$ cat config.mk
export PLATFORM = asap7
export DESIGN_NAME = gpr_write_arbiter
export DESIGN_NICKNAME = d
export VERILOG_FILES = /design/src/rtl/gpr_write_arbiter.sv
export SDC_FILE = /design/constraint.sdc
export NUM_CORES = 1
export LEC_CHECK = 0
export BUFFER_PORTS_ARGS = -buffer_cell BUFx2_ASAP7_75t_R
export CAP_MARGIN = 30
export CORE_UTILIZATION = 43
export CORNER = TC
export CTS_BUF_LIST = BUFx8_ASAP7_75t_R
export DETAILED_ROUTE_END_ITERATION = 8
export PLACE_DENSITY = 0.8
export SETUP_SLACK_MARGIN = 15.0
export SLEW_MARGIN = 30
export SYNTH_ARGS = -nofsm -noshare
export SYNTH_HDL_FRONTEND = slang
export SYNTH_SLANG_ARGS = --single-unit
$ cat constraint.sdc
# times in ps, capacitances in fF
create_clock -name clock -period 250 [get_ports clock]
set_input_delay 50 -clock clock [delete_from_list [all_inputs] [get_ports clock]]
set_output_delay 50 -clock clock [all_outputs]
set_load 5 [all_outputs]
$ cat src/rtl/gpr_write_arbiter.sv
`default_nettype none
// ============================================================================
// gpr_write_arbiter: round-robin arbiter that shares the one register-file
// write port among NREQ writeback sources, with a registered output stage.
// Revision: 1.0
// ============================================================================
module gpr_write_arbiter #(
  parameter int NREQ  = 3,
  parameter int PTR_W = 3
) (
  input  logic                clock,
  input  logic                reset,
  input  logic [NREQ-1:0]     req_valid,
  input  logic [5*NREQ-1:0]   req_num,
  input  logic [32*NREQ-1:0]  req_data,
  output logic [NREQ-1:0]     req_ready,
  output logic                reg_write,
  output logic [4:0]          num_write,
  output logic [31:0]         data_write,
  output logic [PTR_W-1:0]    grant_id,
  output logic                busy
);

  localparam int             NSLOT  = 2**PTR_W;
  localparam logic [PTR_W:0] NREQ_W = (PTR_W+1)'(NREQ);
  localparam logic [PTR_W-1:0] LAST = PTR_W'(NREQ-1);

  // Requester fields unpacked into power-of-two arrays so the PTR_W-bit
  // winner index selects without width adaptation; unused slots are idle.
  logic [NSLOT-1:0] valid_pad;
  logic [4:0]       num_arr  [NSLOT];
  logic [31:0]      data_arr [NSLOT];

  for (genvar gi = 0; gi < NSLOT; gi++) begin : g_unpack
    if (gi < NREQ) begin : g_real
      assign valid_pad[gi] = req_valid[gi];
      assign num_arr[gi]   = req_num[5*gi +: 5];
      assign data_arr[gi]  = req_data[32*gi +: 32];
    end else begin : g_pad
      assign valid_pad[gi] = 1'b0;
      assign num_arr[gi]   = 5'd0;
      assign data_arr[gi]  = 32'd0;
    end
  end

  logic [PTR_W-1:0] rr_ptr_q, rr_ptr_d;
  logic             reg_write_q, reg_write_d;
  logic [4:0]       num_write_q, num_write_d;
  logic [31:0]      data_write_q, data_write_d;
  logic [PTR_W-1:0] grant_id_q, grant_id_d;

  logic             win_found;
  logic [PTR_W-1:0] win_idx;
  logic [PTR_W:0]   cand;

  // Circular search starting at the round-robin pointer.
  always_comb begin
    win_found = 1'b0;
    win_idx   = '0;
    cand      = '0;
    for (int k = 0; k < NREQ; k++) begin
      cand = {1'b0, rr_ptr_q} + (PTR_W+1)'(k);
      if (cand >= NREQ_W) cand = cand - NREQ_W;
      if (!win_found && valid_pad[cand[PTR_W-1:0]]) begin
        win_found = 1'b1;
        win_idx   = cand[PTR_W-1:0];
      end
    end
  end

  always_comb begin
    req_ready    = '0;
    rr_ptr_d     = rr_ptr_q;
    reg_write_d  = 1'b0;
    num_write_d  = num_write_q;
    data_write_d = data_write_q;
    grant_id_d   = grant_id_q;
    if (reset) begin
      rr_ptr_d     = '0;
      num_write_d  = 5'd0;
      data_write_d = 32'd0;
      grant_id_d   = '0;
    end else if (win_found) begin
      req_ready    = NREQ'(1) << win_idx;
      // Writes to r0 complete the handshake but never enable the port.
      reg_write_d  = (num_arr[win_idx] != 5'd0);
      num_write_d  = num_arr[win_idx];
      data_write_d = data_arr[win_idx];
      grant_id_d   = win_idx;
      rr_ptr_d     = (win_idx == LAST) ? '0 : win_idx + 1'b1;
    end
  end

  always_ff @(posedge clock) begin
    rr_ptr_q     <= rr_ptr_d;
    reg_write_q  <= reg_write_d;
    num_write_q  <= num_write_d;
    data_write_q <= data_write_d;
    grant_id_q   <= grant_id_d;
  end

  assign reg_write  = reg_write_q;
  assign num_write  = num_write_q;
  assign data_write = data_write_q;
  assign grant_id   = grant_id_q;
  assign busy       = reg_write_q;

endmodule
`default_nettype wire

==> results.md, run 1 <==
- Outcome: finished, violations left
- Failing checks: setup timing
- CP max stage delay: 75 ps
- 1st-iter DRT viols: 93
- Routed wl M4: between 150 and 200 um
- FF+latch count, synth: 41
- VDD IR-drop max: 4.592 mV
- Fin util: around two thirds
- Syn_area_per_cell: between 0.1 and 0.15 um2
- Clock transition at the registers of the reported paths: around 16 ps
- Share of cells above drive strength 1: 56.18%
- Crit-path max FO: 4
- Cells along the critical path: AND3x4 > OA21x2 > AND2x4 > BUFx6f
- Post-Layout Cell Count: 543
- Startpoint Class: flip-flop
- Critical Path AT: 230 ps
- Detailed placer's ending HPWL: 808.1 um
- Design Area, Final: 55.51 um2
- Worst Setup End Kind: output pin
- Max Cap Viol: 0
- HP Class: input port to flip-flop
- Post-DR wirelength/cell: 2.031 um
- DRC Markers: 0
- Ant. Diodes: 0
- Crit path time final: between 200 and 300 ps
- Ys async rst share: 0%
- CTS Buffer Depth: 2
- Pwr dens: 11,430 nW/um2
- Post-Syn Area: 36.29 um2
- Vias in the first global route: 3,717
- Initial core utilization: approximately 45%
- M3 wire length: 505 um
- Leakage: 52.34 nW
- CTS Hold Bufs: 0
- NumNets Final: 592
- First-pass GRT wire length: 1719 um
- Worst slew margin: 73.93%
- Synth Instances: 303
- Routability cong.: 0.5498
- Placed cells: 522
- Synth warn: 1
- # setup viols final: 41
- Port Buffers: approximately 160
- Ys flop type: DFFHQNx1
- Die height: 11.19 um
- # IOs: between 150 and 200
- M2 WL: 361 um
- Setup ws final: -29.53 ps
- Filler cells: around 440
- CTS tree: done
- Total track usage: between 10% and 20%
- Final hold violations: 0
- Vias per Instance: 6.716
- Slowest cell on the critical path: DFFHQNx2
- Total grt overflow: 0
- Max frequency: 3577 MHz
- Post-route ant nets: 0
- Core box area: 81.31 um2
- First-pass iteration count of the detailed router: 4
- DR vias: 3,647
- Placed cell area: between 50 and 60 um2
- Netlist cell types: 26
- Crit path required time: ~200 ps
- CP Class: flip-flop to output pin
- Net Count, Synth: 419
- Chip width: 11.19 um
- Cts bufs inserted: 5
- Final setup TNS: -649.2 ps
- Dpl ws: -18.10 ps
- Seq. cell area: 11.97 um2
- Area grow syn2layout: 52.95%
- Htree depth: 2
- Core Rows: 33
- Crit share post-route: 111.8%
- Register area share after synthesis: 32.94%
- Area of the multi-input gates: around 22 um2
- Final Max Tran Viols: 0
- RSZ-0062 raised after global routing: true
- Die area: 125.1 um2
- Hold Slack: about 17 ps
- Final Skew: 2.283 ps
- Largest net degree at the start of global routing: 34
- Clock sinks: between 40 and 50
- Later-pin clock latency in the skew report: around 47 ps
- Total Power: 0.6344 mW
- Total Wirelength: between 1000 and 1500 um
- Least-Margin Pin Slew: ~83 ps
- Root buffer cell: BUFx8
## cell families (layout without fill, tap and decap cells)
group | after synthesis | after routing | synth area share, %
AND/OR/NAND/NOR | 58 | 58 | 13.98
other | 1 | 1 | 0.1205
AO/OA/AOI/OAI | 127 | 127 | 40.30
flip-flops | 41 | 41 | 32.94
buffers and inverters | 76 | 250 | 12.66
## critical path, delay by kind of cell, from the launching register on
kind                   cells  cell delay [ps]
DFF                        1               75
AOI/OAI and AO/OA          1               30
and+or+nand+nor            2               57
buffers and inverters      1               18
## registers in the layout (all words and copies together), names as in the netlist
signal,flops
data_write,32
num_write,5
grant_id,2
busy,1
rr_ptr_q,1
## layout make-up
cell class                      count  area share [%]
Clock inverter                      2          0.2101
Sequential cell                    41           21.57
Tap cell                           66           3.467
Clock buffer                        6           1.891
Tie cell                            1         0.07880
Inverter                           46           3.730
Multi-Input combinational cell    185           39.16
Timing Repair Buffer              196           29.89
## path summary, 6_finish.rpt
path | start | cells after the start | slack [ps] | end
setup reg to reg | grant_id[0] | 8 | -22 | data_write[7]
hold / removal | reset | 2 | 17 | num_write[3]
setup / recovery | grant_id[0] | 4 | -30 | req_ready[2]
hold reg to reg | num_write[1] | 2 | 69 | num_write[1]
## cell usage after synthesis, drive strengths merged (4+ instances only)
master,instances,area [um2]
BUF,30,2.522
AO32,32,3.732
INV,46,2.070
OA21,6,0.6124
OR2,7,0.6124
AO22,32,4.199
AND2,40,3.499
NOR2,5,0.4374
DFFHQN,41,11.96
OA211,6,0.6998
AOI21,4,0.4666
AO21,34,2.974
## routing by layer
| metal | track usage (%) | up-vias | share of wire [%] |
|---|---|---|---|
| M1 | - | 1423 | - |
| M2 | 22.13 | 1824 | 33 |
| M3 | 20.92 | 318 | 46 |
| M4 | 4.513 | 82 | 14 |
| M5 | 4.653 | 0 | 7.3 |
| M6 | 0 | 0 | 0 |
| M7 | 0 | - | 0 |
## power breakdown
part           internal [mW]  total [mW]  switching, mW
clock network         0.0839       0.151         0.0668
registers              0.223       0.231        0.00753
logic                  0.129       0.253          0.124
## what timing repair did
item,in CTS,in global routing
setup buffers,7,5
cloned,4,1
pin swaps,28,10
gates resized for setup,52,15
endpoints found under the setup margin,43,43
## cells in the final DEF (no fill, tap or decap), drive strengths merged
| cell type | n |
|---|---|
| NOR2 | 5 |
| BUF | 202 |
| OA211 | 6 |
| OAI21 | 3 |
| TIELO | 1 |
| AND3 | 3 |
| NAND2 | 1 |
| AOI21 | 4 |
| AO221 | 3 |
| AO21 | 34 |
| DFFHQN | 41 |
| OAI22 | 3 |
| OR3 | 2 |
| AO32 | 32 |
| AO22 | 32 |
| OA31 | 1 |
| OA21 | 6 |
| AND2 | 40 |
| INV | 48 |
| AOI22 | 1 |
| OR2 | 7 |
| AOI211 | 2 |
Note: power is estimated with default switching activity, not from simulation.
==> run 2, diff against run 1 <==
--- a/config.mk
+++ b/config.mk
@@ -5,13 +5,16 @@
 export SDC_FILE = /design/constraint.sdc
 export NUM_CORES = 1
 export LEC_CHECK = 0
+export ABC_CLOCK_PERIOD_IN_PS = 250
 export BUFFER_PORTS_ARGS = -buffer_cell BUFx2_ASAP7_75t_R
 export CAP_MARGIN = 30
-export CORE_UTILIZATION = 43
+export CELL_PAD_IN_SITES_DETAIL_PLACEMENT = 0
+export CELL_PAD_IN_SITES_GLOBAL_PLACEMENT = 1
+export CORE_UTILIZATION = 31
 export CORNER = TC
 export CTS_BUF_LIST = BUFx8_ASAP7_75t_R
 export DETAILED_ROUTE_END_ITERATION = 8
-export PLACE_DENSITY = 0.8
+export PLACE_DENSITY_LB_ADDON = 0.1
 export SETUP_SLACK_MARGIN = 15.0
 export SLEW_MARGIN = 30
 export SYNTH_ARGS = -nofsm -noshare
==> constraint.sdc (replaced) <==
# times in ps, capacitances in fF
create_clock -name clock -period 250 [get_ports clock]
set_input_delay 50 -clock clock [delete_from_list [all_inputs] [get_ports clock]]
set_output_delay 50 -clock clock [all_outputs]
set_load 10 [all_outputs]
==> results.md, run 2 (synthesized netlist as in run 1, its figures left out) <==
- Outcome: finished, violations left
- Failing checks: setup timing
- CP Class: flip-flop to output pin
- Root buffer cell: BUFx8
- Leakage: 52.21 nW
- Cells along the critical path: BUFx3 > INVx4 > AOI21x1 > OA21x2 > AND2x4 > BUFx12f
- Clock sinks: slightly above 40
- WP buf/inv: 3
- Pwr dens: approximately 12,000 nW/um2
- Port Buffers: between 150 and 200
- Critical R2R Launch: grant_id[0]
- DRC Markers: 0
- Final setup TNS: -1245 ps
- M3 wire length: 507 um
- M2 WL: roughly 420 um
- Critical Path AT: 241 ps
- Most frequent cells in the layout: BUFx2, INVx1, DFFHQNx1
- Total grt overflow: 0
- Setup ws final: -41.19 ps
- Detailed placer's ending HPWL: 865.3 um
- Worst Setup End Kind: output pin
- Routed wl M4: around 150 um
- Clock transition at the registers of the reported paths: 18 ps
- Crit path time final: around 290 ps
- CTS tree: done
- Max FFs per register: 32
- VDD IR-drop max: 4.827 mV
- Worst hold start: reset
- Area grow syn2layout: 53.35%
- Post-route ant nets: 0
- Max Cap Viol: 0
- Total Wirelength: 1161 um
- Vias in the first global route: around 3,700
- Die area: 164.3 um2
- Design Area, Final: 55.65 um2
- Total track usage: approximately 8.4%
- Crit path required time: 200 ps
- # setup viols final: 41
- # IOs: 161
- RSZ-0062 raised after global routing: true
- CTS Buffer Depth: 2
- CP max stage delay: between 50 and 60 ps
- Final Skew: about 2.4 ps
- Post-DR wirelength/cell: 2.084 um
- Chip width: 12.82 um
- Htree depth: 2
- Max frequency: 3434 MHz
- Core Rows: 39
- Later-pin clock latency in the skew report: between 40 and 50 ps
- Fin util: 49.18%
- Post-Layout Cell Count: 557
- Least-Margin Pin Slew: about 83 ps
- Total Power: 0.6698 mW
- Origin of the worst setup path: grant_id[0]
- Family with the most delay on the worst path: flip-flops
- First-pass GRT wire length: between 1500 and 2000 um
- Largest net degree at the start of global routing: 34
- Cts bufs inserted: 5
- Placed cells: 536
- First-pass iteration count of the detailed router: 4
- Vias per Instance: 6.548
- 1st-iter DRT viols: 82
- NumNets Final: slightly below 600
- Core box area: between 100 and 150 um2
- DR vias: 3,647
- Slowest cell on the critical path: DFFHQNx1
- Share of cells above drive strength 1: 56.37%
- Placed cell area: 51.09 um2
- Commonest non-fill, non-tap cell in the layout: BUFx2
- Die height: 12.82 um
- Startpoint Class: flip-flop
- Crit-path max FO: 5
- Ant. Diodes: 0
- Initial core utilization: 32.07%
- Final hold violations: 0
- Crit share post-route: 116.5%
- Worst slew margin: 73.93%
- HP Class: input port to flip-flop
- Routability cong.: 0.5205
- Final Max Tran Viols: 0
## run 2: cell types whose count changed in the layout (fill, tap and decap cells not counted), sizes merged
cell,change
BUF,+1
INV,+1
## run 2: per-stage QoR
stage / setup slack (ps) / hold WS, ps
after floorplan: -4.717 / 44.71
after global placement: -17.26 / 68.15
after detailed placement: -20.68 / 69.23
after CTS: -36.75 / 15.19
after global routing: -48.96 / 15.84
final: -41.19 / 16.28
## run 2: final cells by class
class	instances	area, um2
Fill cell	648	57.50
Tap cell	78	2.274
Tie cell	1	0.04374
Clock inverter	3	0.2041
Sequential cell	41	11.96
Clock buffer	5	0.8748
Multi-Input combinational cell	185	20.76
Inverter	46	2.070
Timing Repair Buffer	198	17.47
## run 2: where the power goes
group / switching [mW] / total (mW) / internal [mW] / leakage, nW
registers: 0.00686 / 0.229 / 0.223 / 9.30
clock network: 0.0717 / 0.144 / 0.0722 / 1.40
logic: 0.165 / 0.296 / 0.131 / 41.5
total: 0.243 / 0.670 / 0.426 / 52.2
## run 2: layer usage
layer,GRT usage [%],vias to the layer above,part of all wire [%]
M5,3.938,0,7.2
M3,15.68,255,44
M7,0,-,0
M1,-,1427,-
M2,17.24,1872,36
M4,4.518,93,13
M6,0,0,0
## run 2: timing repair
item                                   CTS  global route
pin swaps                               19            17
setup endpoints to repair               43            44
hold buffers                             0             0
gates cloned                             1             1
resized for setup                       32            10
setup buffers                            8             3
endpoints found under the hold margin    0             0
## run 2: final timing paths
path / endpoint / slack [ps] / cells after the start
hold reg to reg: num_write[1] / 70 / 2
setup / recovery: req_ready[1] / -41 / 6
setup reg to reg: data_write[13] / -33 / 10
hold / removal: num_write[3] / 16 / 2
==> run 3, diff against run 2 <==
--- a/config.mk
+++ b/config.mk
@@ -14,7 +14,7 @@
 export CORNER = TC
 export CTS_BUF_LIST = BUFx8_ASAP7_75t_R
 export DETAILED_ROUTE_END_ITERATION = 8
-export PLACE_DENSITY_LB_ADDON = 0.1
+export PLACE_DENSITY_LB_ADDON = 0.3
 export SETUP_SLACK_MARGIN = 15.0
 export SLEW_MARGIN = 30
 export SYNTH_ARGS = -nofsm -noshare
==> results.md, run 3 (synthesized netlist as in run 1, its figures left out) <==
- Most frequent cells in the layout: BUFx2, INVx1, DFFHQNx1
- Vias in the first global route: 3,588
- Pwr dens: 11,990 nW/um2
- Chip width: 12.82 um
- # IOs: 161
- Ant. Diodes: 0
- NumNets Final: 605
- Htree depth: 2
- Crit path required time: between 200 and 300 ps
- CP Class: flip-flop to flip-flop
- Worst Setup End Kind: flip-flop
- Routability cong.: around 0.54
- CTS Hold Bufs: 0
- Seq. cell area: 11.97 um2
- Port Buffers: 159
- Failing checks: setup timing
- Clock sinks: slightly above 40
- Setup ws final: -34.63 ps
- First-pass iteration count of the detailed router: 4
- Max frequency: 3513 MHz
- Hold Slack: around 17 ps
- Later-pin clock latency in the skew report: 48 ps
- Critical Path AT: 329 ps
- Largest net degree at the start of global routing: 34
- Leakage: 56.14 nW
- Cts bufs inserted: 5
- HP Class: input port to flip-flop
- Final hold violations: 0
- Post-route ant nets: 0
- Crit path time final: 284.6 ps
- Final Max Tran Viols: 0
- Design Area, Final: slightly below 60 um2
- Origin of the worst setup path: grant_id[0]
- Crit-path max FO: 7
- Post-DR wirelength/cell: 2.039 um
- # setup viols final: 43
- Initial core utilization: 32.07%
- First-pass GRT wire length: about 1700 um
- DR vias: 3,669
- Total track usage: approximately 8%
- Fin util: 51.13%
- Total Wirelength: 1158 um
- VDD IR-drop max: about 4.6 mV
- Die area: ~160 um2
- Root buffer cell: BUFx8
- Dpl ws: -19.05 ps
- CTS tree: done
- Crit share post-route: 113.9%
- Core box area: 113.2 um2
- Max Cap Viol: 0
- R2r setup slk: -35 ps
- Detailed placer's ending HPWL: 831.7 um
- Area grow syn2layout: 59.42%
- DRC Markers: 0
- 1st-iter DRT viols: 78
- Total Power: 0.6938 mW
- Filler cells: 643
- Placed cells: 537
- Outcome: finished, violations left
- Core Rows: 39
- Vias per Instance: 6.460
- CTS Buffer Depth: 2
- Die height: 12.82 um
- Critical R2R Launch: grant_id[0]
- Commonest non-fill, non-tap cell in the layout: BUFx2
- Startpoint Class: flip-flop
- Area of the multi-input gates: 21.27 um2
- Clock transition at the registers of the reported paths: 16 ps
- Worst slew margin: around three quarters
- Worst hold start: reset
- Max FFs per register: 32
- Total grt overflow: 0
- Final Skew: 1.631 ps
- Share of cells above drive strength 1: 57.35%
- Final setup TNS: -980.4 ps
- RSZ-0062 raised after global routing: true
- Placed cell area: 51.29 um2
- Least-Margin Pin Slew: 80.96 ps
- Post-Layout Cell Count: roughly 570
==> run 3: changes by cell type in the layout (fill, tap and decap cells not counted), moves of 2 or more <==
cell / delta
BUFx6f: +11
AND2x2: -7
AND2x4: +7
INVx2: -2
==> run 3: per-layer routing <==
layer / track usage, % / wire, um / vias to the layer above
M7: 0 / 0 / -
M6: 0 / 0 / 0
M5: 3.035 / 62 / 0
M4: 4.931 / 158 / 76
M3: 14.42 / 490 / 266
M2: 17.22 / 445 / 1878
M1: - / - / 1449
==> run 3: what timing repair did <==
item,in CTS,in global routing
setup endpoints to repair,44,44
setup buffers,8,8
gates resized for setup,27,33
gates cloned,1,7
endpoints found under the hold margin,0,0
pin swaps,8,20
==> run 3: critical path, cell delays in order, from the launching register on <==
cell	delay [ps]
DFFHQNx2	76
INVx4	15
AOI21x1	16
OA21x2	32
BUFx6f	25
BUFx6f	21
BUFx12f	17
AND2x2	19
AO21x1	23
AO32x1	32
==> run 3: where the power goes <==
part / switching [mW] / internal [mW] / leakage [nW] / total (mW)
clock: 0.0684 / 0.0839 / 1.53 / 0.152
combinational: 0.168 / 0.143 / 45.2 / 0.311
sequential: 0.00736 / 0.223 / 9.35 / 0.230
==> run 3: area by class of cell <==
class                      instances  area share [%]
timing repair buffer             209           32.94
clock inverter                     2          0.2016
tie                                1         0.07560
tap                               78           3.931
multi-input combinational        185           36.77
clock buffer                       6           1.815
inverter                          46           3.579
sequential                        41           20.69
==> run 3: worst paths after layout <==
kind | to | cells after the start
worst max register to register | data_write[17] | 9
worst min-delay path | num_write[3] | 2
worst min register to register | num_write[1] | 2
worst max-delay path | data_write[17] | 9
